===== src/rtl/hdmi_cfg_pkg.sv =====
// hdmi_cfg_pkg: shared types and constants for the ADV7513 configuration sequencer.
package hdmi_cfg_pkg;

    localparam logic [7:0] ADV7513_ADDR = 8'h72;

    typedef enum logic [1:0] {
        CMD_START_WR = 2'd0,
        CMD_WR       = 2'd1,
        CMD_STOP     = 2'd2
    } cmd_op_t;

    typedef enum logic [3:0] {
        IDLE, PWRUP, DEV, REG, DATA, STOP, NEXT, BACKOFF, DONE, FAIL
    } state_t;

    typedef struct packed {
        logic [7:0] reg_addr;
        logic [7:0] val;
    } cfg_entry_t;

endpackage


===== src/rtl/hdmi_cfg_seq_rom.sv =====
// adv7513_init_rom: fixed ADV7513 init table, index to (register, value).
module adv7513_init_rom
    import hdmi_cfg_pkg::*;
(
    input  logic [3:0] idx_i,
    output cfg_entry_t entry_o
);

    always_comb begin
        entry_o = {8'h00, 8'h00};
        case (idx_i)
            4'd0:  entry_o = {8'h41, 8'h10};
            4'd1:  entry_o = {8'h98, 8'h03};
            4'd2:  entry_o = {8'h9A, 8'hE0};
            4'd3:  entry_o = {8'h9C, 8'h30};
            4'd4:  entry_o = {8'h9D, 8'h61};
            4'd5:  entry_o = {8'hA2, 8'hA4};
            4'd6:  entry_o = {8'hA3, 8'hA4};
            4'd7:  entry_o = {8'hE0, 8'hD0};
            4'd8:  entry_o = {8'hF9, 8'h00};
            4'd9:  entry_o = {8'h15, 8'h00};
            4'd10: entry_o = {8'h16, 8'h30};
            4'd11: entry_o = {8'h18, 8'h46};
            4'd12: entry_o = {8'hAF, 8'h04};
            4'd13: entry_o = {8'h55, 8'h00};
            4'd14: entry_o = {8'h56, 8'h08};
            4'd15: entry_o = {8'hD6, 8'hC0};
            default: entry_o = {8'h00, 8'h00};
        endcase
    end

endmodule


===== src/rtl/hdmi_cfg_seq.sv =====
// hdmi_cfg_seq: walks the ADV7513 init table as byte-level I2C writes,
// retrying NACKed entries and reporting done/error status.
module hdmi_cfg_seq
    import hdmi_cfg_pkg::*;
#(
    parameter logic [7:0]  DEV_ADDR       = ADV7513_ADDR,
    parameter int          NUM_REGS       = 16,
    parameter int          MAX_RETRY      = 3,
    parameter logic [19:0] PWRUP_CYCLES   = 20'd200000,
    parameter logic [15:0] BACKOFF_CYCLES = 16'd1000
) (
    input  logic       clk,
    input  logic       rst_n,
    input  logic       start,
    input  logic       hpd,
    output logic       cmd_valid,
    input  logic       cmd_ready,
    output logic [1:0] cmd_op,
    output logic [7:0] cmd_data,
    input  logic       rsp_valid,
    input  logic       rsp_ack,
    output logic       busy,
    output logic       done,
    output logic       error,
    output logic [3:0] idx,
    output logic [1:0] retry_cnt
);

    localparam logic [3:0] LAST_IDX = 4'(NUM_REGS - 1);
    localparam logic [1:0] MAX_R    = 2'(MAX_RETRY);

    state_t      state_q, state_d;
    logic        phase_q, phase_d;
    logic        nack_q, nack_d;
    logic        abort_q, abort_d;
    logic [19:0] cnt_q, cnt_d;
    logic [3:0]  idx_q, idx_d;
    logic [1:0]  retry_q, retry_d;
    logic        done_q, done_d;
    logic        error_q, error_d;
    logic        hpd_s1_q, hpd_s2_q, hpd_p_q;
    cfg_entry_t  entry;

    adv7513_init_rom u_rom (.idx_i(idx_q), .entry_o(entry));

    wire hpd_rise  = hpd_s2_q & ~hpd_p_q;
    wire hpd_fall  = ~hpd_s2_q & hpd_p_q;
    wire trig      = start | hpd_rise;
    wire abort_now = abort_q | hpd_fall;

    // phase_q: 0 = issuing the command, 1 = waiting for its response
    always_comb begin
        state_d = state_q;
        phase_d = phase_q;
        nack_d  = nack_q;
        abort_d = abort_q;
        cnt_d   = cnt_q;
        idx_d   = idx_q;
        retry_d = retry_q;
        done_d  = done_q;
        error_d = error_q;
        case (state_q)
            IDLE, DONE, FAIL: if (trig) begin
                state_d = PWRUP;
                cnt_d   = PWRUP_CYCLES - 20'd1;
                phase_d = 1'b0;
                nack_d  = 1'b0;
                abort_d = 1'b0;
                idx_d   = '0;
                retry_d = '0;
                done_d  = 1'b0;
                error_d = 1'b0;
            end
            PWRUP: begin
                state_d = hpd_fall ? IDLE : cnt_q == '0 ? DEV : PWRUP;
                cnt_d   = cnt_q - 20'd1;
            end
            DEV, REG, DATA: begin
                abort_d = abort_now;
                if (!phase_q) phase_d = cmd_ready;
                else if (rsp_valid) begin
                    phase_d = 1'b0;
                    nack_d  = !rsp_ack;
                    state_d = (abort_now || !rsp_ack) ? STOP :
                              state_q == DEV ? REG : state_q == REG ? DATA : STOP;
                end
            end
            STOP: begin
                abort_d = abort_now;
                if (!phase_q) phase_d = cmd_ready;
                else if (rsp_valid) begin
                    phase_d = 1'b0;
                    cnt_d   = 20'(BACKOFF_CYCLES) - 20'd1;
                    state_d = abort_now ? IDLE : nack_q ? BACKOFF : NEXT;
                end
            end
            BACKOFF: begin
                cnt_d = cnt_q - 20'd1;
                if (hpd_fall) state_d = IDLE;
                else if (cnt_q == '0) begin
                    state_d = retry_q == MAX_R ? FAIL : DEV;
                    error_d = retry_q == MAX_R;
                    retry_d = retry_q == MAX_R ? retry_q : retry_q + 2'd1;
                    nack_d  = 1'b0;
                end
            end
            NEXT: begin
                retry_d = '0;
                state_d = hpd_fall ? IDLE : idx_q == LAST_IDX ? DONE : DEV;
                done_d  = !hpd_fall && idx_q == LAST_IDX;
                idx_d   = (!hpd_fall && idx_q != LAST_IDX) ? idx_q + 4'd1 : idx_q;
            end
            default: state_d = IDLE;
        endcase
    end

    always_ff @(posedge clk or negedge rst_n) begin
        if (!rst_n) begin
            state_q  <= IDLE;
            phase_q  <= 1'b0;
            nack_q   <= 1'b0;
            abort_q  <= 1'b0;
            cnt_q    <= '0;
            idx_q    <= '0;
            retry_q  <= '0;
            done_q   <= 1'b0;
            error_q  <= 1'b0;
            hpd_s1_q <= 1'b0;
            hpd_s2_q <= 1'b0;
            hpd_p_q  <= 1'b0;
        end else begin
            state_q  <= state_d;
            phase_q  <= phase_d;
            nack_q   <= nack_d;
            abort_q  <= abort_d;
            cnt_q    <= cnt_d;
            idx_q    <= idx_d;
            retry_q  <= retry_d;
            done_q   <= done_d;
            error_q  <= error_d;
            hpd_s1_q <= hpd;
            hpd_s2_q <= hpd_s1_q;
            hpd_p_q  <= hpd_s2_q;
        end
    end

    assign cmd_valid = (state_q inside {DEV, REG, DATA, STOP}) && !phase_q;
    assign cmd_op    = state_q == STOP ? CMD_STOP :
                       (state_q == REG || state_q == DATA) ? CMD_WR : CMD_START_WR;
    assign cmd_data  = state_q == DEV ? DEV_ADDR : state_q == REG ? entry.reg_addr :
                       state_q == DATA ? entry.val : 8'h00;
    assign busy      = !(state_q inside {IDLE, DONE, FAIL});
    assign done      = done_q;
    assign error     = error_q;
    assign idx       = idx_q;
    assign retry_cnt = retry_q;

endmodule


===== config.mk =====
export PLATFORM = ihp-sg13g2
export DESIGN_NAME = hdmi_cfg_seq
export DESIGN_NICKNAME = d
export VERILOG_FILES = /design/src/rtl/hdmi_cfg_pkg.sv /design/src/rtl/hdmi_cfg_seq_rom.sv /design/src/rtl/hdmi_cfg_seq.sv
export SDC_FILE = /design/constraint.sdc
export NUM_CORES = 1
export LEC_CHECK = 0
export BUFFER_PORTS_ARGS = -buffer_cell sg13g2_buf_4
export CAP_MARGIN = 20
export CELL_PAD_IN_SITES_DETAIL_PLACEMENT = 1
export CELL_PAD_IN_SITES_GLOBAL_PLACEMENT = 2
export CORE_MARGIN = 20
export CORE_UTILIZATION = 38
export CTS_CLUSTER_DIAMETER = 80
export DETAILED_ROUTE_END_ITERATION = 10
export GPL_TIMING_DRIVEN = 0
export MAX_ROUTING_LAYER = Metal4
export PLACE_DENSITY = 0.83
export SYNTH_ARGS = -nofsm -noshare
export SYNTH_HDL_FRONTEND = slang
export SYNTH_SLANG_ARGS = --single-unit

===== constraint.sdc =====
create_clock -name clk -period 1.7 [get_ports clk]
set_input_delay 0.34 -clock clk [delete_from_list [all_inputs] [get_ports clk]]
set_output_delay 0.34 -clock clk [all_outputs]
set_load 0.01 [all_outputs]

===== ihp-sg13g2_excerpts/config.mk =====
# From ihp-sg13g2/config.mk (excerpt)
# A value set with ?= is a default, which the design's own settings replace.
export DONT_USE_CELLS += \
sg13g2_lgcp_1 \
sg13g2_sighold \
sg13g2_slgcp_1 \
sg13g2_dfrbp_2
export IO_PLACER_V ?= Metal2
export IO_PLACER_H ?= Metal3
export CORE_MARGIN ?= 17.5
export PLACE_DENSITY ?= 0.65
export MIN_ROUTING_LAYER    ?= Metal2
export MAX_ROUTING_LAYER    ?= Metal5

===== ihp-sg13g2_excerpts/tech.lef =====
# From ihp-sg13g2/lef/sg13g2_tech.lef (excerpt)
LAYER Metal2
  TYPE ROUTING ;
  DIRECTION VERTICAL ;
  PITCH 0.48 ;
  WIDTH 0.20 ;
END Metal2
LAYER Metal3
  TYPE ROUTING ;
  DIRECTION HORIZONTAL ;
  PITCH 0.42 ;
  WIDTH 0.20 ;
END Metal3
LAYER Metal4
  TYPE ROUTING ;
  DIRECTION VERTICAL ;
  PITCH 0.48 ;
  WIDTH 0.20 ;
END Metal4
LAYER Metal5
  TYPE ROUTING ;
  DIRECTION HORIZONTAL ;
  PITCH 0.42 ;
  WIDTH 0.20 ;
END Metal5
# From ihp-sg13g2/lef/sg13g2_stdcell.lef (excerpt)
SITE CoreSite
  CLASS CORE ;
  SIZE 0.48 BY 3.78 ;
END CoreSite

===== ihp-sg13g2_excerpts/setRC.tcl =====
# From ihp-sg13g2/setRC.tcl (excerpt)
# kohm/um and pF/um, for estimates until the routed wires are extracted.
set_layer_rc -layer Metal2 -resistance 2.53519E-03 -capacitance 1.69121E-04
set_layer_rc -layer Metal3 -resistance 1.54329E-03 -capacitance 1.82832E-04
set_layer_rc -layer Metal4 -resistance 6.31424E-04 -capacitance 1.66454E-04
set_layer_rc -layer Metal5 -resistance 6.84051E-04 -capacitance 8.57431E-05
set_wire_rc -signal -resistance 2.07259E-03 -capacitance 1.73072E-04
set_wire_rc -clock -resistance 2.48603E-03 -capacitance 1.44812E-04

===== ihp-sg13g2_excerpts/cells.lib =====
/* An excerpt, not the whole library; the values are those that the flow read. It holds, for a
   selection of cell families, the type with the most instances after synthesis of run 1. Some cells
   of the worst setup path after synthesis of run 1 are included. Delay tables are given for some
   arcs of that path. The other tables are samples, cut to their first index points. Other cells,
   attributes and tables are omitted. */
/* ihp-sg13g2/lib/sg13g2_stdcell_typ_1p20V_25C.lib */
library (sg13g2_stdcell_typ_1p20V_25C) {
  delay_model : table_lookup;
  capacitive_load_unit (1,pf);
  leakage_power_unit : "1pW";
  time_unit : "1ns";
  voltage_unit : "1V";
  input_threshold_pct_fall : 50;
  input_threshold_pct_rise : 50;
  nom_temperature : 25;
  nom_voltage : 1.2;
  output_threshold_pct_fall : 50;
  output_threshold_pct_rise : 50;
  slew_lower_threshold_pct_fall : 20;
  slew_lower_threshold_pct_rise : 20;
  slew_upper_threshold_pct_fall : 80;
  slew_upper_threshold_pct_rise : 80;
  operating_conditions (sg13g2_stdcell_typ_1p20V_25C) {
    process : 1;
    temperature : 25;
    voltage : 1.2;
  }
  lu_table_template (TIMING_DELAY_7x7ds1) {
    variable_1 : input_net_transition;
    variable_2 : total_output_net_capacitance;
  }
  power_lut_template (passive_POWER_7x1ds1) {
    variable_1 : input_transition_time;
  }
  cell (sg13g2_a21oi_1) {
    area : 9.072;
    cell_leakage_power : 114.477;
    pin (Y) {
      direction : "output";
      function : "!((A1*A2)+B1)";
      max_capacitance : 0.3;
    }
    pin (A1) {
      direction : "input";
      capacitance : 0.00301392;
      rise_capacitance : 0.00298592;
      fall_capacitance : 0.00304192;
    }
    pin (A2) {
      direction : "input";
      capacitance : 0.00304949;
      rise_capacitance : 0.00309582;
      fall_capacitance : 0.00300316;
    }
    pin (B1) {
      direction : "input";
      capacitance : 0.00287829;
      rise_capacitance : 0.0029488;
      fall_capacitance : 0.00280779;
    }
  }
  cell (sg13g2_buf_2) {
    area : 9.072;
    pin (X) {
      direction : "output";
      function : "A";
      max_capacitance : 0.6;
      timing () {
        related_pin : "A";
        timing_sense : positive_unate;
        timing_type : combinational;
        cell_rise (TIMING_DELAY_7x7ds1) {
          index_1 ("0.0186, 0.0966, 0.174, 0.3294, 0.6408, 1.263, 2.5074");
          index_2 ("0.001, 0.0468, 0.078, 0.1296, 0.216, 0.36, 0.6");
          values ( \
            "0.0560683, 0.126202, 0.169967, 0.241918, 0.362315, 0.562233, 0.895548", \
            "0.0935084, 0.164723, 0.20844, 0.280341, 0.400506, 0.601202, 0.934418", \
            "0.117733, 0.190429, 0.234213, 0.306203, 0.42641, 0.626761, 0.960431", \
            "0.152792, 0.229717, 0.272788, 0.344359, 0.46425, 0.664215, 0.997503", \
            "0.200937, 0.287749, 0.330368, 0.401223, 0.520785, 0.719891, 1.05289", \
            "0.26609, 0.368462, 0.411913, 0.48229, 0.601108, 0.800279, 1.13212", \
            "0.354724, 0.48041, 0.528316, 0.600564, 0.719995, 0.917843, 1.24889" \
          );
        }
      }
    }
    pin (A) {
      direction : "input";
      capacitance : 0.00261926;
      rise_capacitance : 0.002663;
      fall_capacitance : 0.00257552;
    }
  }
  cell (sg13g2_dfrbpq_1) {
    area : 48.9888;
    cell_leakage_power : 510.516;
    pin (Q) {
      direction : "output";
      function : "IQ";
      max_capacitance : 0.3;
    }
    pin (CLK) {
      direction : "input";
      capacitance : 0.00276968;
      rise_capacitance : 0.00296935;
      fall_capacitance : 0.00253673;
      internal_power () {
        rise_power (passive_POWER_7x1ds1) {
          index_1 ("0.0186, 0.0966");
          values ( \
            "0.0110468, 0.0106605" \
          );
        }
      }
    }
    pin (D) {
      direction : "input";
      capacitance : 0.00141962;
      rise_capacitance : 0.00140953;
      fall_capacitance : 0.00142972;
    }
    pin (RESET_B) {
      direction : "input";
      capacitance : 0.00508666;
      rise_capacitance : 0.00509659;
      fall_capacitance : 0.00507838;
    }
    ff (IQ,IQN) {
      clear : "RESET_B'";
      clocked_on : "CLK";
      next_state : "D";
    }
  }
  cell (sg13g2_nand2_1) {
    area : 7.2576;
    pin (Y) {
      direction : "output";
      function : "!(A*B)";
      max_capacitance : 0.3;
      timing () {
        related_pin : "B";
        timing_sense : negative_unate;
        timing_type : combinational;
        cell_fall (TIMING_DELAY_7x7ds1) {
          index_1 ("0.0186, 0.0966, 0.174, 0.3294, 0.6408, 1.263, 2.5074");
          index_2 ("0.001, 0.0234, 0.039, 0.0648, 0.108, 0.18, 0.3");
          values ( \
            "0.0350609, 0.128175, 0.191859, 0.297118, 0.473446, 0.766725, 1.25585", \
            "0.0596944, 0.16506, 0.229528, 0.335047, 0.5114, 0.805367, 1.2942", \
            "0.0739712, 0.196359, 0.264002, 0.370969, 0.547623, 0.84148, 1.33094", \
            "0.0923331, 0.247586, 0.323694, 0.43819, 0.618674, 0.913244, 1.40263", \
            "0.116725, 0.327295, 0.421046, 0.55329, 0.750662, 1.05624, 1.54838", \
            "0.151386, 0.445147, 0.56843, 0.735453, 0.970356, 1.31214, 1.83084", \
            "0.202186, 0.606791, 0.781096, 1.00635, 1.30755, 1.72415, 2.31785" \
          );
        }
      }
    }
    pin (A) {
      direction : "input";
      capacitance : 0.00288593;
      rise_capacitance : 0.00292764;
      fall_capacitance : 0.00284422;
    }
    pin (B) {
      direction : "input";
      capacitance : 0.00297812;
      rise_capacitance : 0.00309603;
      fall_capacitance : 0.0028602;
    }
  }
  cell (sg13g2_nor2_1) {
    area : 7.2576;
    cell_leakage_power : 82.9235;
    pin (Y) {
      direction : "output";
      function : "!(A+B)";
      max_capacitance : 0.3;
    }
    pin (A) {
      direction : "input";
      capacitance : 0.00304068;
      rise_capacitance : 0.00301218;
      fall_capacitance : 0.00306918;
    }
    pin (B) {
      direction : "input";
      capacitance : 0.00291906;
      rise_capacitance : 0.00299277;
      fall_capacitance : 0.00284534;
    }
  }
  cell (sg13g2_nor2b_1) {
    area : 9.072;
    pin (Y) {
      direction : "output";
      function : "!(A+!B_N)";
      max_capacitance : 0.3;
      timing () {
        related_pin : "B_N";
        timing_sense : positive_unate;
        timing_type : combinational;
        cell_rise (TIMING_DELAY_7x7ds1) {
          index_1 ("0.0186, 0.0966, 0.174, 0.3294, 0.6408, 1.263, 2.5074");
          index_2 ("0.001, 0.0234, 0.039, 0.0648, 0.108, 0.18, 0.3");
          values ( \
            "0.0718906, 0.203199, 0.292994, 0.441362, 0.689935, 1.10338, 1.79305", \
            "0.105429, 0.236985, 0.327056, 0.475574, 0.724119, 1.13847, 1.82787", \
            "0.126989, 0.258726, 0.348764, 0.49739, 0.746092, 1.15988, 1.85035", \
            "0.15766, 0.290193, 0.380441, 0.529099, 0.777586, 1.19165, 1.88131", \
            "0.199678, 0.335331, 0.425212, 0.574097, 0.822785, 1.23694, 1.92687", \
            "0.257633, 0.399417, 0.489182, 0.638048, 0.887326, 1.3009, 1.99071", \
            "0.33249, 0.488753, 0.578974, 0.728364, 0.977157, 1.39116, 2.08124" \
          );
        }
      }
    }
    pin (A) {
      direction : "input";
      capacitance : 0.00292348;
      rise_capacitance : 0.00299738;
      fall_capacitance : 0.00284958;
    }
    pin (B_N) {
      direction : "input";
      capacitance : 0.00226593;
      rise_capacitance : 0.00229613;
      fall_capacitance : 0.00223574;
    }
  }
  cell (sg13g2_o21ai_1) {
    area : 9.072;
    cell_leakage_power : 126.64;
    pin (Y) {
      direction : "output";
      function : "!((A1+A2)*B1)";
      max_capacitance : 0.3;
    }
    pin (A1) {
      direction : "input";
      capacitance : 0.00337155;
      rise_capacitance : 0.00346418;
      fall_capacitance : 0.00327892;
    }
    pin (A2) {
      direction : "input";
      capacitance : 0.0033406;
      rise_capacitance : 0.00352754;
      fall_capacitance : 0.00315366;
    }
    pin (B1) {
      direction : "input";
      capacitance : 0.00320963;
      rise_capacitance : 0.00329962;
      fall_capacitance : 0.00311964;
    }
  }
}

Use of the excerpt's cells after synthesis of run 1

Cells by type:

| cell             | number | total area (um^2) |
|---|---|---|
| o21ai_1          | 62     | 562.5 |
| dfrbpq_1         | 38     | 1861.6 |
| a21oi_1          | 30     | 272.2 |
| nor2_1           | 27     | 196.0 |
| nand2_1          | 25     | 181.4 |
| nor2b_1          | 8      | 72.6 |
| buf_2            | 3      | 27.2 |
| other types (24) | 163    | 1616.2 |
| all cells        | 356    | 4789.6 |

Slew, load and delay along the worst setup path after synthesis of run 1

No wires, ideal clock.

Path type: register -> output
Launch clock arrival: 0.0000 ns

Arcs:

| cell     | timing arc | edges        | input transition (ns) | fanout | output load (pF) | arc delay (ns) |
|---|---|---|---|---|---|---|
| dfrbpq_1 | CLK to Q   | rise to rise | 0.0000                | 2      | 0.0050           | 0.1590 |
| buf_2    | A to X     | rise to rise | 0.0326                | 10     | 0.0316           | 0.1098 |
| nor2b_1  | B_N to Y   | rise to rise | 0.0748                | 6      | 0.0181           | 0.1964 |
| nand2_1  | B to Y     | rise to fall | 0.1680                | 9      | 0.0275           | 0.2118 |
| o21ai_1  | A1 to Y    | fall to rise | 0.1758                | 1      | 0.0033           | 0.1317 |
| o21ai_1  | B1 to Y    | rise to fall | 0.0844                | 1      | 0.0028           | 0.0570 |
| a21oi_1  | B1 to Y    | fall to rise | 0.0633                | 1      | 0.0100           | 0.1154 |

Arrival: 0.9810 ns
Data required time: 1.3600 ns
Path slack: 0.3790 ns

==> results.md, run 1 <==
* First-pass GRT wire length at ~20 mm
* Diode count at 0
* Routed Metal4 length at 384 um
* FILL cells at about 870
* Fin crit period at 1.665 ns
* Full die area at between 20,000 and 25,000 sq um
* Tightest Hold Check Type: flip-flop to flip-flop
* Yosys top cell area share at 0.3887
* Comb pwr share at 0.236
* Vias in the first global route at between 3,000 and 4,000
* Synth-to-layout area growth at 23.52%
* WL per Instance at just under 30 um
* Fin area at between 5000 and 6000 sq um
* Final Max Tran Viols at 0
* Die extent in y at ~150 um
* Sw Share at 0.2680
* Clock power share at 0.186
* I/O Buffers at 26
* Clk pin slew, worst setup/hold paths at approximately 0.050 ns
* N_taps at 0
* Startpoint Class: flip-flop
* Largest net degree at the start of global routing at 9
* Overflow after GRT at 0
* Pwr/cell area at 390.3 nW/um^2
* Post-synth top area cell: dfrbpq_1
* Status: complete, no violations
* CP cell instances: buf_2 > buf_8 > nor2b_2 > nand3_1 > nand2_1 > a22oi_1 > o21ai_1 > buf_4
* Max-fanout violation count at 0
* CP startpoint: state_q[2]$_DFFE_PN0P_
* Metal2 WL at 7.073 mm
* Synthesized instance count at ~360
* Cell Int Power at 1.690 mW
* Net Count, Synth at 363
* Post-Place Cells at slightly above 400
* FP Rows at 28
* Metal3 routed WL at 5.349 mm
* I/O pin count at 27
* Hold slack at between 0.15 and 0.2 ns
* # hold bufs at CTS at 0
* Max Fclk at between 600 and 700 MHz
* Core area at around 12,000 sq um
* Share of layout cells above drive strength 1 at 0.1851
* CTS buffer count at 9
* Routed Antenna Nets at 0
* Worst path max stage delay at approximately 0.19 ns
* Flop pwr share at 0.578
* Worst path required time at roughly 1.4 ns
* Leakage at 358.3 nW
* Sequential Area at approximately 1900 sq um
* CP max FO at 6
* Syn avg cell area at between 10 and 15 sq um
* HP Start: hpd_s1_q$_DFF_PN0_
* Slew Limit Headroom at 0.8553
* Sw power at a little over 0.6 mW
* WP data arrival at approximately 1.3 ns
* Crit end category: output port
* Register area share after synthesis at 0.3887
* Post-Syn Area at ~4800 sq um
* Main area contributors after synthesis: dfrbpq_1, o21ai_1, a21oi_1, nand3_1, nor2_1
* Vias at slightly below 3,000
* Post-DP Area at around 5300 sq um
* Top layer in use: Metal4
* Final Non-Filler Cells at approximately 440
* TritonCTS clock tree: built
* Worst r2r src: cnt_q[0]$_DFFE_PN0P_
* Worst-Skew Late Latency at between 0.2 and 0.25 ns
* Clock skew at just over 0.008 ns
* Vias/cell at about 6.5
* Critical path class: flip-flop to output port
* RSZ-0062 raised after global routing: true
* CTS root buf: buf_4
* Critical path's slowest cell: dfrbpq_1
* RD Place Congestion at 0.6053
* Fin util at 0.4998
* Initial antenna violation count at 0
* Period utilization at 0.9792
* Max-cap violation count at 0
* Drt first pass iters at 4
* Fin nets at 450
* Final Power at 2.310 mW
* Initial DRC count at roughly 180
* Dpl hpwl at about 9.3 mm
* Clock tree buffer depth at 2
* Area of the multi-input gates at around 2700 sq um
* Drt drc at 0
* Gr usage total at 0.1030
* Setup violations, final at 0
* Maximum vdd drop at a little under 4 mV
* Synth warn at 1
* Fin. Hold Viols at 0
* Final WL at about 13 mm
* Distinct cells, synth at 31
* Clock sinks at 38
* Measured slew at the worst slew-check pin at ~0.36 ns
* H-tree depth at 3
* Starting Density at 0.4047
* Die X at between 150 and 200 um
* Yosys reg bits at 38
-- synth_stat cells --
master and instances:
a21o_1 6, a21oi_1 30, a221oi_1 1, a22oi_1 11, and2_1 10, and3_1 1
buf_1 16, buf_2 3, dfrbpq_1 38, inv_1 18, mux2_1 5, nand2_1 25
nand2_2 1, nand2b_1 11, nand3_1 25, nand3b_1 3, nand4_1 7, nor2_1 27
nor2_2 1, nor2b_1 8, nor2b_2 1, nor3_1 15, nor3_2 1, nor4_1 6
nor4_2 1, o21ai_1 62, or2_1 7, or3_1 7, or4_1 5, xnor2_1 3
xor2_1 1
-- cell type report --
| class | instances | area share |
|---|---|---|
| Clock inverter | 2 | 0.001840 |
| Sequential cell | 38 | 0.3162 |
| Timing Repair Buffer | 78 | 0.1521 |
| Clock buffer | 9 | 0.02208 |
| Inverter | 18 | 0.01687 |
| Buffer | 17 | 0.02913 |
| Multi-Input combinational cell | 281 | 0.4618 |
-- cell usage in the layout, fill, tap and decap left out --
| cell | instances |
|---|---|
| a21o_1 | 6 |
| a21oi_1 | 29 |
| a21oi_2 | 1 |
| a221oi_1 | 1 |
| a22oi_1 | 11 |
| and2_1 | 10 |
| and3_1 | 1 |
| buf_1 | 43 |
| buf_16 | 1 |
| buf_2 | 13 |
| buf_4 | 42 |
| buf_8 | 5 |
| dfrbpq_1 | 33 |
| dfrbpq_2 | 5 |
| inv_1 | 19 |
| inv_2 | 1 |
| mux2_1 | 5 |
| nand2_1 | 23 |
| nand2_2 | 3 |
| nand2b_1 | 11 |
| nand3_1 | 25 |
| nand3b_1 | 3 |
| nand4_1 | 7 |
| nor2_1 | 24 |
| nor2_2 | 4 |
| nor2b_1 | 6 |
| nor2b_2 | 3 |
| nor3_1 | 13 |
| nor3_2 | 3 |
| nor4_1 | 6 |
| nor4_2 | 1 |
| o21ai_1 | 62 |
| or2_1 | 7 |
| or3_1 | 7 |
| or4_1 | 5 |
| xnor2_1 | 3 |
| xor2_1 | 1 |
-- flip-flops by register name (all words and copies together) (netlist names) --
signal     cells
hpd_p_q        1
idx            4
abort_q        1
done           1
hpd_s1_q       1
nack_q         1
cnt_q         20
retry_cnt      2
hpd_s2_q       1
state_q        4
error          1
phase_q        1
-- metrics by stage --
stage               setup TNS (ns)  worst slack [ns]
global route               -0.1559          -0.05296
global placement                 0           0.04651
finish                           0           0.03544
CTS                              0           0.01465
floorplan                        0            0.3789
detailed placement         -0.1972          -0.07987
-- power groups by stage --
stage | Clock, mW | Combinational [mW] | Sequential (mW)
finish | 0.429 | 0.546 | 1.33
global route | 0.474 | 0.601 | 1.34
CTS | 0.438 | 0.519 | 1.33
detailed placement | 0 | 0.503 | 1.35
global placement | 0 | 0.468 | 1.35
floorplan | 0 | 0.329 | 1.33
-- final timing paths --
check                      cells after the start                endpoint  slack, ns
setup / recovery                               8             cmd_data[0]       0.04
hold / removal                                 0      hpd_s2_q$_DFF_PN0_       0.19
setup reg to reg                               5  state_q[2]$_DFFE_PN0P_       0.14
hold reg to reg                                0      hpd_s2_q$_DFF_PN0_       0.19
max in group asynchronous                      3  state_q[2]$_DFFE_PN0P_       0.86
min in group asynchronous                      2      idx[3]$_DFFE_PN0P_       0.51
-- cell families (layout without fill, tap and decap cells) --
| group | Yosys count | after routing | share of synthesized area |
|---|---|---|---|
| buffers and inverters | 37 | 124 | 0.05038 |
| muxes | 5 | 5 | 0.01894 |
| DFF | 38 | 38 | 0.3887 |
| xor gates and xnor gates | 4 | 4 | 0.01212 |
| and+or+nand+nor | 162 | 162 | 0.3118 |
| AOI/OAI and AO/OA | 110 | 110 | 0.2181 |
-- routing by layer --
layer | vias to the layer above | GRT usage
Metal5 | - | -
Metal3 | 60 | 0.1100
Metal4 | 0 | 0.0003917
Metal1 | 1472 | -
Metal2 | 1364 | 0.1964
-- what timing repair did --
item	CTS	global route
gates resized for setup	28	25
endpoints found under the setup margin	12	15
setup buffers	10	17
pin swaps	5	14
-- worst max-delay path, delay by kind of cell, from the launching register on --
kind	cells	cell delay, ns
DFF	1	0.19
buffers and inverters	3	0.29
and+or+nand+nor	3	0.45
AOI/OAI and AO/OA	2	0.16
No activity file was read; power rests on OpenSTA's default activity.
==> inputs of run 2 (changes only) <==
Settings changed: CORE_UTILIZATION 38 to 39, SYNTH_HIERARCHICAL set to 1.
==> run 2 against run 1 <==
Effect of this change:
- worst hold slack better by 0.012 ns
- non-clock buffer count up 8
- critical path depth is 3 higher
- largest cell class unchanged
==> results.md, run 2 <==
* Pwr/cell area at around 360 nW/um^2
* Largest net degree at the start of global routing at 9
* FP Rows at 29
* Worst r2r src: state_q[0]$_DFFE_PN0P_
* Startpoint Class: flip-flop
* Most frequent cells in the layout: o21ai_1, buf_4, buf_1
* Overflow after GRT at 0
* Final Max Tran Viols at 0
* HP Start: hpd
* Measured slew at the worst slew-check pin at around 0.48 ns
* CP max FO at 8
* Max-cap violation count at 0
* Synth warn at 4
* Fin nets at 477
* Yosys top cell area share at 0.3589
* WL per Instance at between 20 and 30 um
* Most frequent cell after synthesis: o21ai_1
* Critical path class: flip-flop to output port
* Largest Register: cnt_q
* Clock skew at just over 0.006 ns
* N_taps at 0
* Area of the multi-input gates at about 3000 sq um
* Post-Syn Area at 5187 sq um
* Primary FF master, synth: dfrbpq_1
* Synth-to-layout area growth at 26.34%
* Worst path required time at between 1 and 1.5 ns
* Gr usage total at 0.1093
* Drt drc at 0
* Setup TNS at 0 ns
* Routed Metal4 length at around 230 um
* Drt first pass iters at 4
* RSZ-0062 raised after global routing: true
* Status: complete, no violations
* Final WL at between 10 and 15 mm
* Routed Antenna Nets at 0
* Crit end category: output port
* Clock tree buffer depth at 2
* Full die area at around 24,000 sq um
* Period utilization at 0.9558
* Fin util at 0.5211
* Yosys reg bits at 38
* CP Buf/Inv Count at 4
* Leakage at ~370 nW
* Core area at 12,580 sq um
* CTS buffer count at 9
* Top cell by count, worst path: buf_8
* Distinct cells, synth at 38
* Slew Limit Headroom at 0.8069
* Share of layout cells above drive strength 1 at 0.2298
* Setup violations, final at 0
* Post-synth top area cell: dfrbpq_1
* Die extent in y at 155.3 um
* CP cell instances: buf_8 > buf_8 > buf_8 > o21ai_1 > a21oi_1 > or2_1 > a21oi_2 > nor2_2 > a21oi_2 > nor2_2 > buf_4
* Die X at 155.3 um
* Initial antenna violation count at 0
* Max Fclk at about 600 MHz
* Vias/cell at ~6.6
* Net Count, Synth at 384
* TritonCTS clock tree: built
* Fin. Hold Viols at 0
* First-pass GRT wire length at 21.68 mm
* Syn avg cell area at around 14 sq um
* I/O Buffers at 26
* Metal3 routed WL at about 6.5 mm
* Synth cell count leaders: o21ai_1, nor2_1, a21oi_1
* Clock sinks at 38
* Setup slack, reg-to-reg at between 0.1 and 0.15 ns
* Critical path's slowest cell: dfrbpq_2
* Maximum vdd drop at about 3.6 mV
* Max-fanout violation count at 0
* RD Place Congestion at 0.5925
* Sequential Area at 1869 sq um
* Vias in the first global route at roughly 3,200
* Synthesized instance count at approximately 380
* Worst-Skew Late Latency at 0.23 ns
* CP startpoint: idx[2]$_DFFE_PN0P_
* H-tree depth at 3
* Vias at 3,095
* Register area share after synthesis at 0.3589
* Dpl hpwl at around 10 mm
* Tightest Hold Check Type: input port to flip-flop
* Starting Density at 0.4125
* Metal2 WL at 7.113 mm
* Diode count at 0
* WP data arrival at ~1.3 ns
* Max FFs per register at 20
* Clk pin slew, worst setup/hold paths at 0.04 ns
* I/O pin count at 27
* Main area contributors after synthesis: dfrbpq_1, o21ai_1, a21oi_1, nor2_1, nor3_1
* Fin crit period at ~1.6 ns
* Commonest non-fill, non-tap cell in the layout: o21ai_1
* Worst path max stage delay at around 0.20 ns
* Initial DRC count at 169
* CTS root buf: buf_4
* Crit-path leading delay family: buffers and inverters
* FILL cells at ~900
## run 2: cell types whose count changed in the layout (fill, tap and decap cells not counted), sizes merged, moves of 2 or more
| cell | previous run | this run |
|---|---|---|
| a21o | 6 | 12 |
| a21oi | 30 | 41 |
| buf | 104 | 112 |
| mux2 | 5 | 11 |
| nand2 | 26 | 18 |
| nand2b | 11 | 8 |
| nand3 | 25 | 18 |
| nand4 | 7 | 4 |
| nor2 | 28 | 44 |
| nor2b | 9 | 12 |
| nor3 | 16 | 22 |
| o21ai | 62 | 54 |
| or3 | 7 | 5 |
| or4 | 5 | 2 |
## run 2: worst paths after layout
kind	end	depth (start not counted)
max	cmd_data[6]	11
min	hpd_s1_q$_DFF_PN0_	1
max in group asynchronous	abort_q$_DFFE_PN0P_	3
min in group asynchronous	nack_q$_DFFE_PN0P_	2
min reg2reg	hpd_s2_q$_DFF_PN0_	0
max reg2reg	state_q[1]$_DFFE_PN0P_	9
## run 2: power breakdown
group | total (mW) | switching [mW] | internal, mW
clock network | 0.413 | 0.215 | 0.198
registers | 1.30 | 0.0414 | 1.25
logic | 0.636 | 0.368 | 0.268
## run 2: logic make-up (layout without fill, tap and decap cells)
family	count (synthesis)	count (layout)	synth area share
DFF	38	38	0.3589
muxes	11	11	0.03883
xor gates and xnor gates	4	4	0.01119
AOI/OAI and AO/OA	120	120	0.2234
buffers and inverters	40	133	0.07766
and+or+nand+nor	164	164	0.2900
## run 2: cell type report
| type | count | area share |
|---|---|---|
| Multi-Input combinational cell | 299 | 0.4574 |
| Inverter | 19 | 0.01689 |
| Clock buffer | 9 | 0.01993 |
| Buffer | 19 | 0.04181 |
| Timing Repair Buffer | 84 | 0.1772 |
| Sequential cell | 38 | 0.2852 |
| Clock inverter | 2 | 0.001661 |
## run 2: repair_timing
action / 4_1_cts / 5_1_grt
endpoints found under the setup margin: 34 / 31
pin swaps: 6 / 21
setup buffers: 13 / 14
resized for setup: 43 / 43
endpoints found under the hold margin: 0 / 0
hold buffers: 0 / 0
cloned: 0 / 0
## run 2: metal layers
layer | vias up | global-route usage | part of all wire
Metal1 | 1560 | - | -
Metal2 | 1483 | 0.1866 | 0.51
Metal3 | 52 | 0.1337 | 0.47
Metal4 | 0 | 0 | 0.017
Metal5 | - | - | 0
## run 2: worst register-to-register path, stage by stage (launching register included)
cell      delay, ns
dfrbpq_1       0.18
buf_4          0.08
buf_4          0.10
nor2b_1        0.08
buf_2          0.09
buf_4          0.11
nor4_1         0.33
a21oi_1        0.11
o21ai_1        0.16
mux2_1         0.23
## run 2: through the flow
step	area (sq um)	setup WS [ns]	hold slack (ns)	total power, mW	instances
floorplan	5187	0.4194	0.1836	1.629	377
global placement	5565	0.09659	0.1913	1.782	403
detailed placement	5790	-0.2407	0.1927	1.834	434
CTS	6196	0.00003864	0.1916	2.278	458
global route	6554	-0.01858	0.1733	2.453	470
finish	6554	0.07520	0.2034	2.344	470
==> inputs of run 3 (changes only) <==
Settings changed: PLACE_DENSITY 0.83 to unset, PLACE_DENSITY_LB_ADDON set to 0.1.
==> run 3 against run 2 <==
Effect of this change:
- final cell count fell by 2.3%
- critical endpoint is now cmd_data[4]
- clock skew up 0.0020 ns
- via count down 1.1%
- clock-buffer cell count unchanged
- worst hold slack worse by 0.0066 ns
- core utilization fell by 1.2 points
- non-clock buffer count down 11
==> results.md, run 3 (synthesized netlist as in run 2, its figures left out) <==
* Vias in the first global route at about 3,200
* Routed Antenna Nets at 0
* Crit path depth at 10
* Die X at approximately 160 um
* Tightest Hold Check Type: input port to flip-flop
* Final Power at roughly 2.3 mW
* Initial DRC count at 143
* Largest Register: cnt_q
* RSZ-0062 raised after global routing: true
* Hold slack at just under 0.2 ns
* TritonCTS clock tree: built
* Max FFs per register at 20
* Drt drc at 0
* CTS root buf: buf_4
* Vias/cell at 6.671
* Worst path max stage delay at approximately 0.22 ns
* Fin crit period at about 1.6 ns
* R2R Path End: error$_DFFE_PN0P_
* Initial antenna violation count at 0
* Critical path class: flip-flop to output port
* Max-fanout violation count at 0
* Core area at around 13,000 sq um
* WP data arrival at ~1.3 ns
* Startpoint Class: flip-flop
* Measured slew at the worst slew-check pin at roughly 0.53 ns
* Maximum vdd drop at 8.889 mV
* Fin. Hold Viols at 0
* WL per Instance at 29.78 um
* # hold bufs at CTS at 0
* FILL cells at 906
* Overflow after GRT at 0
* Setup slack, reg-to-reg at around 0.12 ns
* Period utilization at 0.9692
* Drt first pass iters at 4
* Final Max Tran Viols at 0
* CP max FO at 8
* Synth-to-layout area growth at 23.50%
* Most frequent cells in the layout: o21ai_1, buf_4, nor2_1
* Max-cap violation count at 0
* Dpl hpwl at 10.35 mm
* Worst r2r path cells at 5
* Slew Limit Headroom at 0.7878
* Clk pin slew, worst setup/hold paths at around 0.04 ns
* First-pass GRT wire length at approximately 21 mm
* RD Place Congestion at ~0.60
* Diode count at 0
* CP Buf/Inv Count at 3
* Worst-Skew Late Latency at ~0.23 ns
* Setup violations, final at 0
* Die extent in y at around 160 um
* Gr usage total at 0.1083
* Fin nets at between 400 and 500
* Critical path's slowest cell: dfrbpq_2
* Clock tree buffer depth at 2
* N_taps at 0
* Vias at 3,062
* Commonest non-fill, non-tap cell in the layout: o21ai_1
* Metal3 routed WL at ~6.4 mm
* Metal2 WL at a little under 7 mm
* Final WL at around 14 mm
* Starting Density at 0.4125
* Max Fclk at slightly above 600 MHz
* H-tree depth at 3
* Pwr/cell area at roughly 370 nW/um^2
* CP cell instances: buf_16 > buf_8 > nand2b_2 > o21ai_1 > a21o_1 > a21oi_2 > nor2_2 > a21oi_2 > nor2_2 > buf_4
* Setup TNS at 0 ns
* Status: complete, no violations
* Crit end category: output port
* I/O Buffers at 26
* Largest net degree at the start of global routing at 9
* FP Rows at 29
* Worst path required time at ~1.4 ns
* Clock skew at 0.008088 ns
* Crit-path leading delay family: compound AO/OA/AOI/OAI gates
* Share of layout cells above drive strength 1 at 0.2440
* Post-Place Cells at 435
* Routed Metal4 length at 380 um
* Worst r2r src: cnt_q[5]$_DFFE_PN0P_
* Final Non-Filler Cells at roughly 460
* CP startpoint: idx[0]$_DFFE_PN0P_
* Leakage at around 380 nW
* I/O pin count at 27
* Clock sinks at 38
* Sequential Area at between 1500 and 2000 sq um
* CTS buffer count at 9
* Crit path capture: cmd_data[4]
* Area of the multi-input gates at 3026 sq um
* Full die area at 24,130 sq um
* HP Start: hpd
* Fin util at 0.5095
==> run 3: cell types whose count changed in the layout (fill, tap and decap cells not counted), sizes merged <==
cell / previous run / this run
buf: 112 / 101
==> run 3: worst min path at each step <==
stage                               to  slack [ns]  depth (start not counted)
floorplan           hpd_s2_q$_DFF_PN0_        0.18                          0
global placement    hpd_s2_q$_DFF_PN0_        0.19                          0
detailed placement  hpd_s2_q$_DFF_PN0_        0.19                          0
CTS                 hpd_s1_q$_DFF_PN0_        0.18                          1
global route        hpd_s1_q$_DFF_PN0_        0.17                          1
finish              hpd_s1_q$_DFF_PN0_        0.20                          1
==> run 3: what timing repair did <==
item | in CTS | in global routing
setup buffers | 6 | 9
endpoints found under the setup margin | 30 | 24
gates cloned | 0 | 0
pin swaps | 5 | 17
gates resized for setup | 42 | 44
==> run 3: through the flow <==
stage / cell area (sq um) / worst slack [ns]
2_1_floorplan: 5187 / 0.4194
3_3_place_gp: 5565 / 0.1059
3_5_place_dp: 5797 / -0.2442
4_1_cts: 6154 / -0.0008408
5_1_grt: 6407 / -0.06025
6_report: 6407 / 0.05229
==> run 3: layer usage <==
layer,vias up,part of all wire,track usage
Metal1,1532,-,-
Metal2,1458,0.51,0.1893
Metal3,72,0.47,0.1292
Metal4,0,0.028,0
Metal5,-,0,-
==> run 3: final cells by class <==
class                           count  share of cell area
Clock buffer                        9             0.02039
Clock inverter                      2            0.001699
Multi-Input combinational cell    299              0.4724
Buffer                             19             0.04163
Sequential cell                    38              0.2920
Timing Repair Buffer               73              0.1546
Inverter                           19             0.01728
==> run 3: power breakdown <==
part           internal [mW]  switching, mW
registers               1.25         0.0388
clock network          0.198          0.225
logic                  0.255          0.368
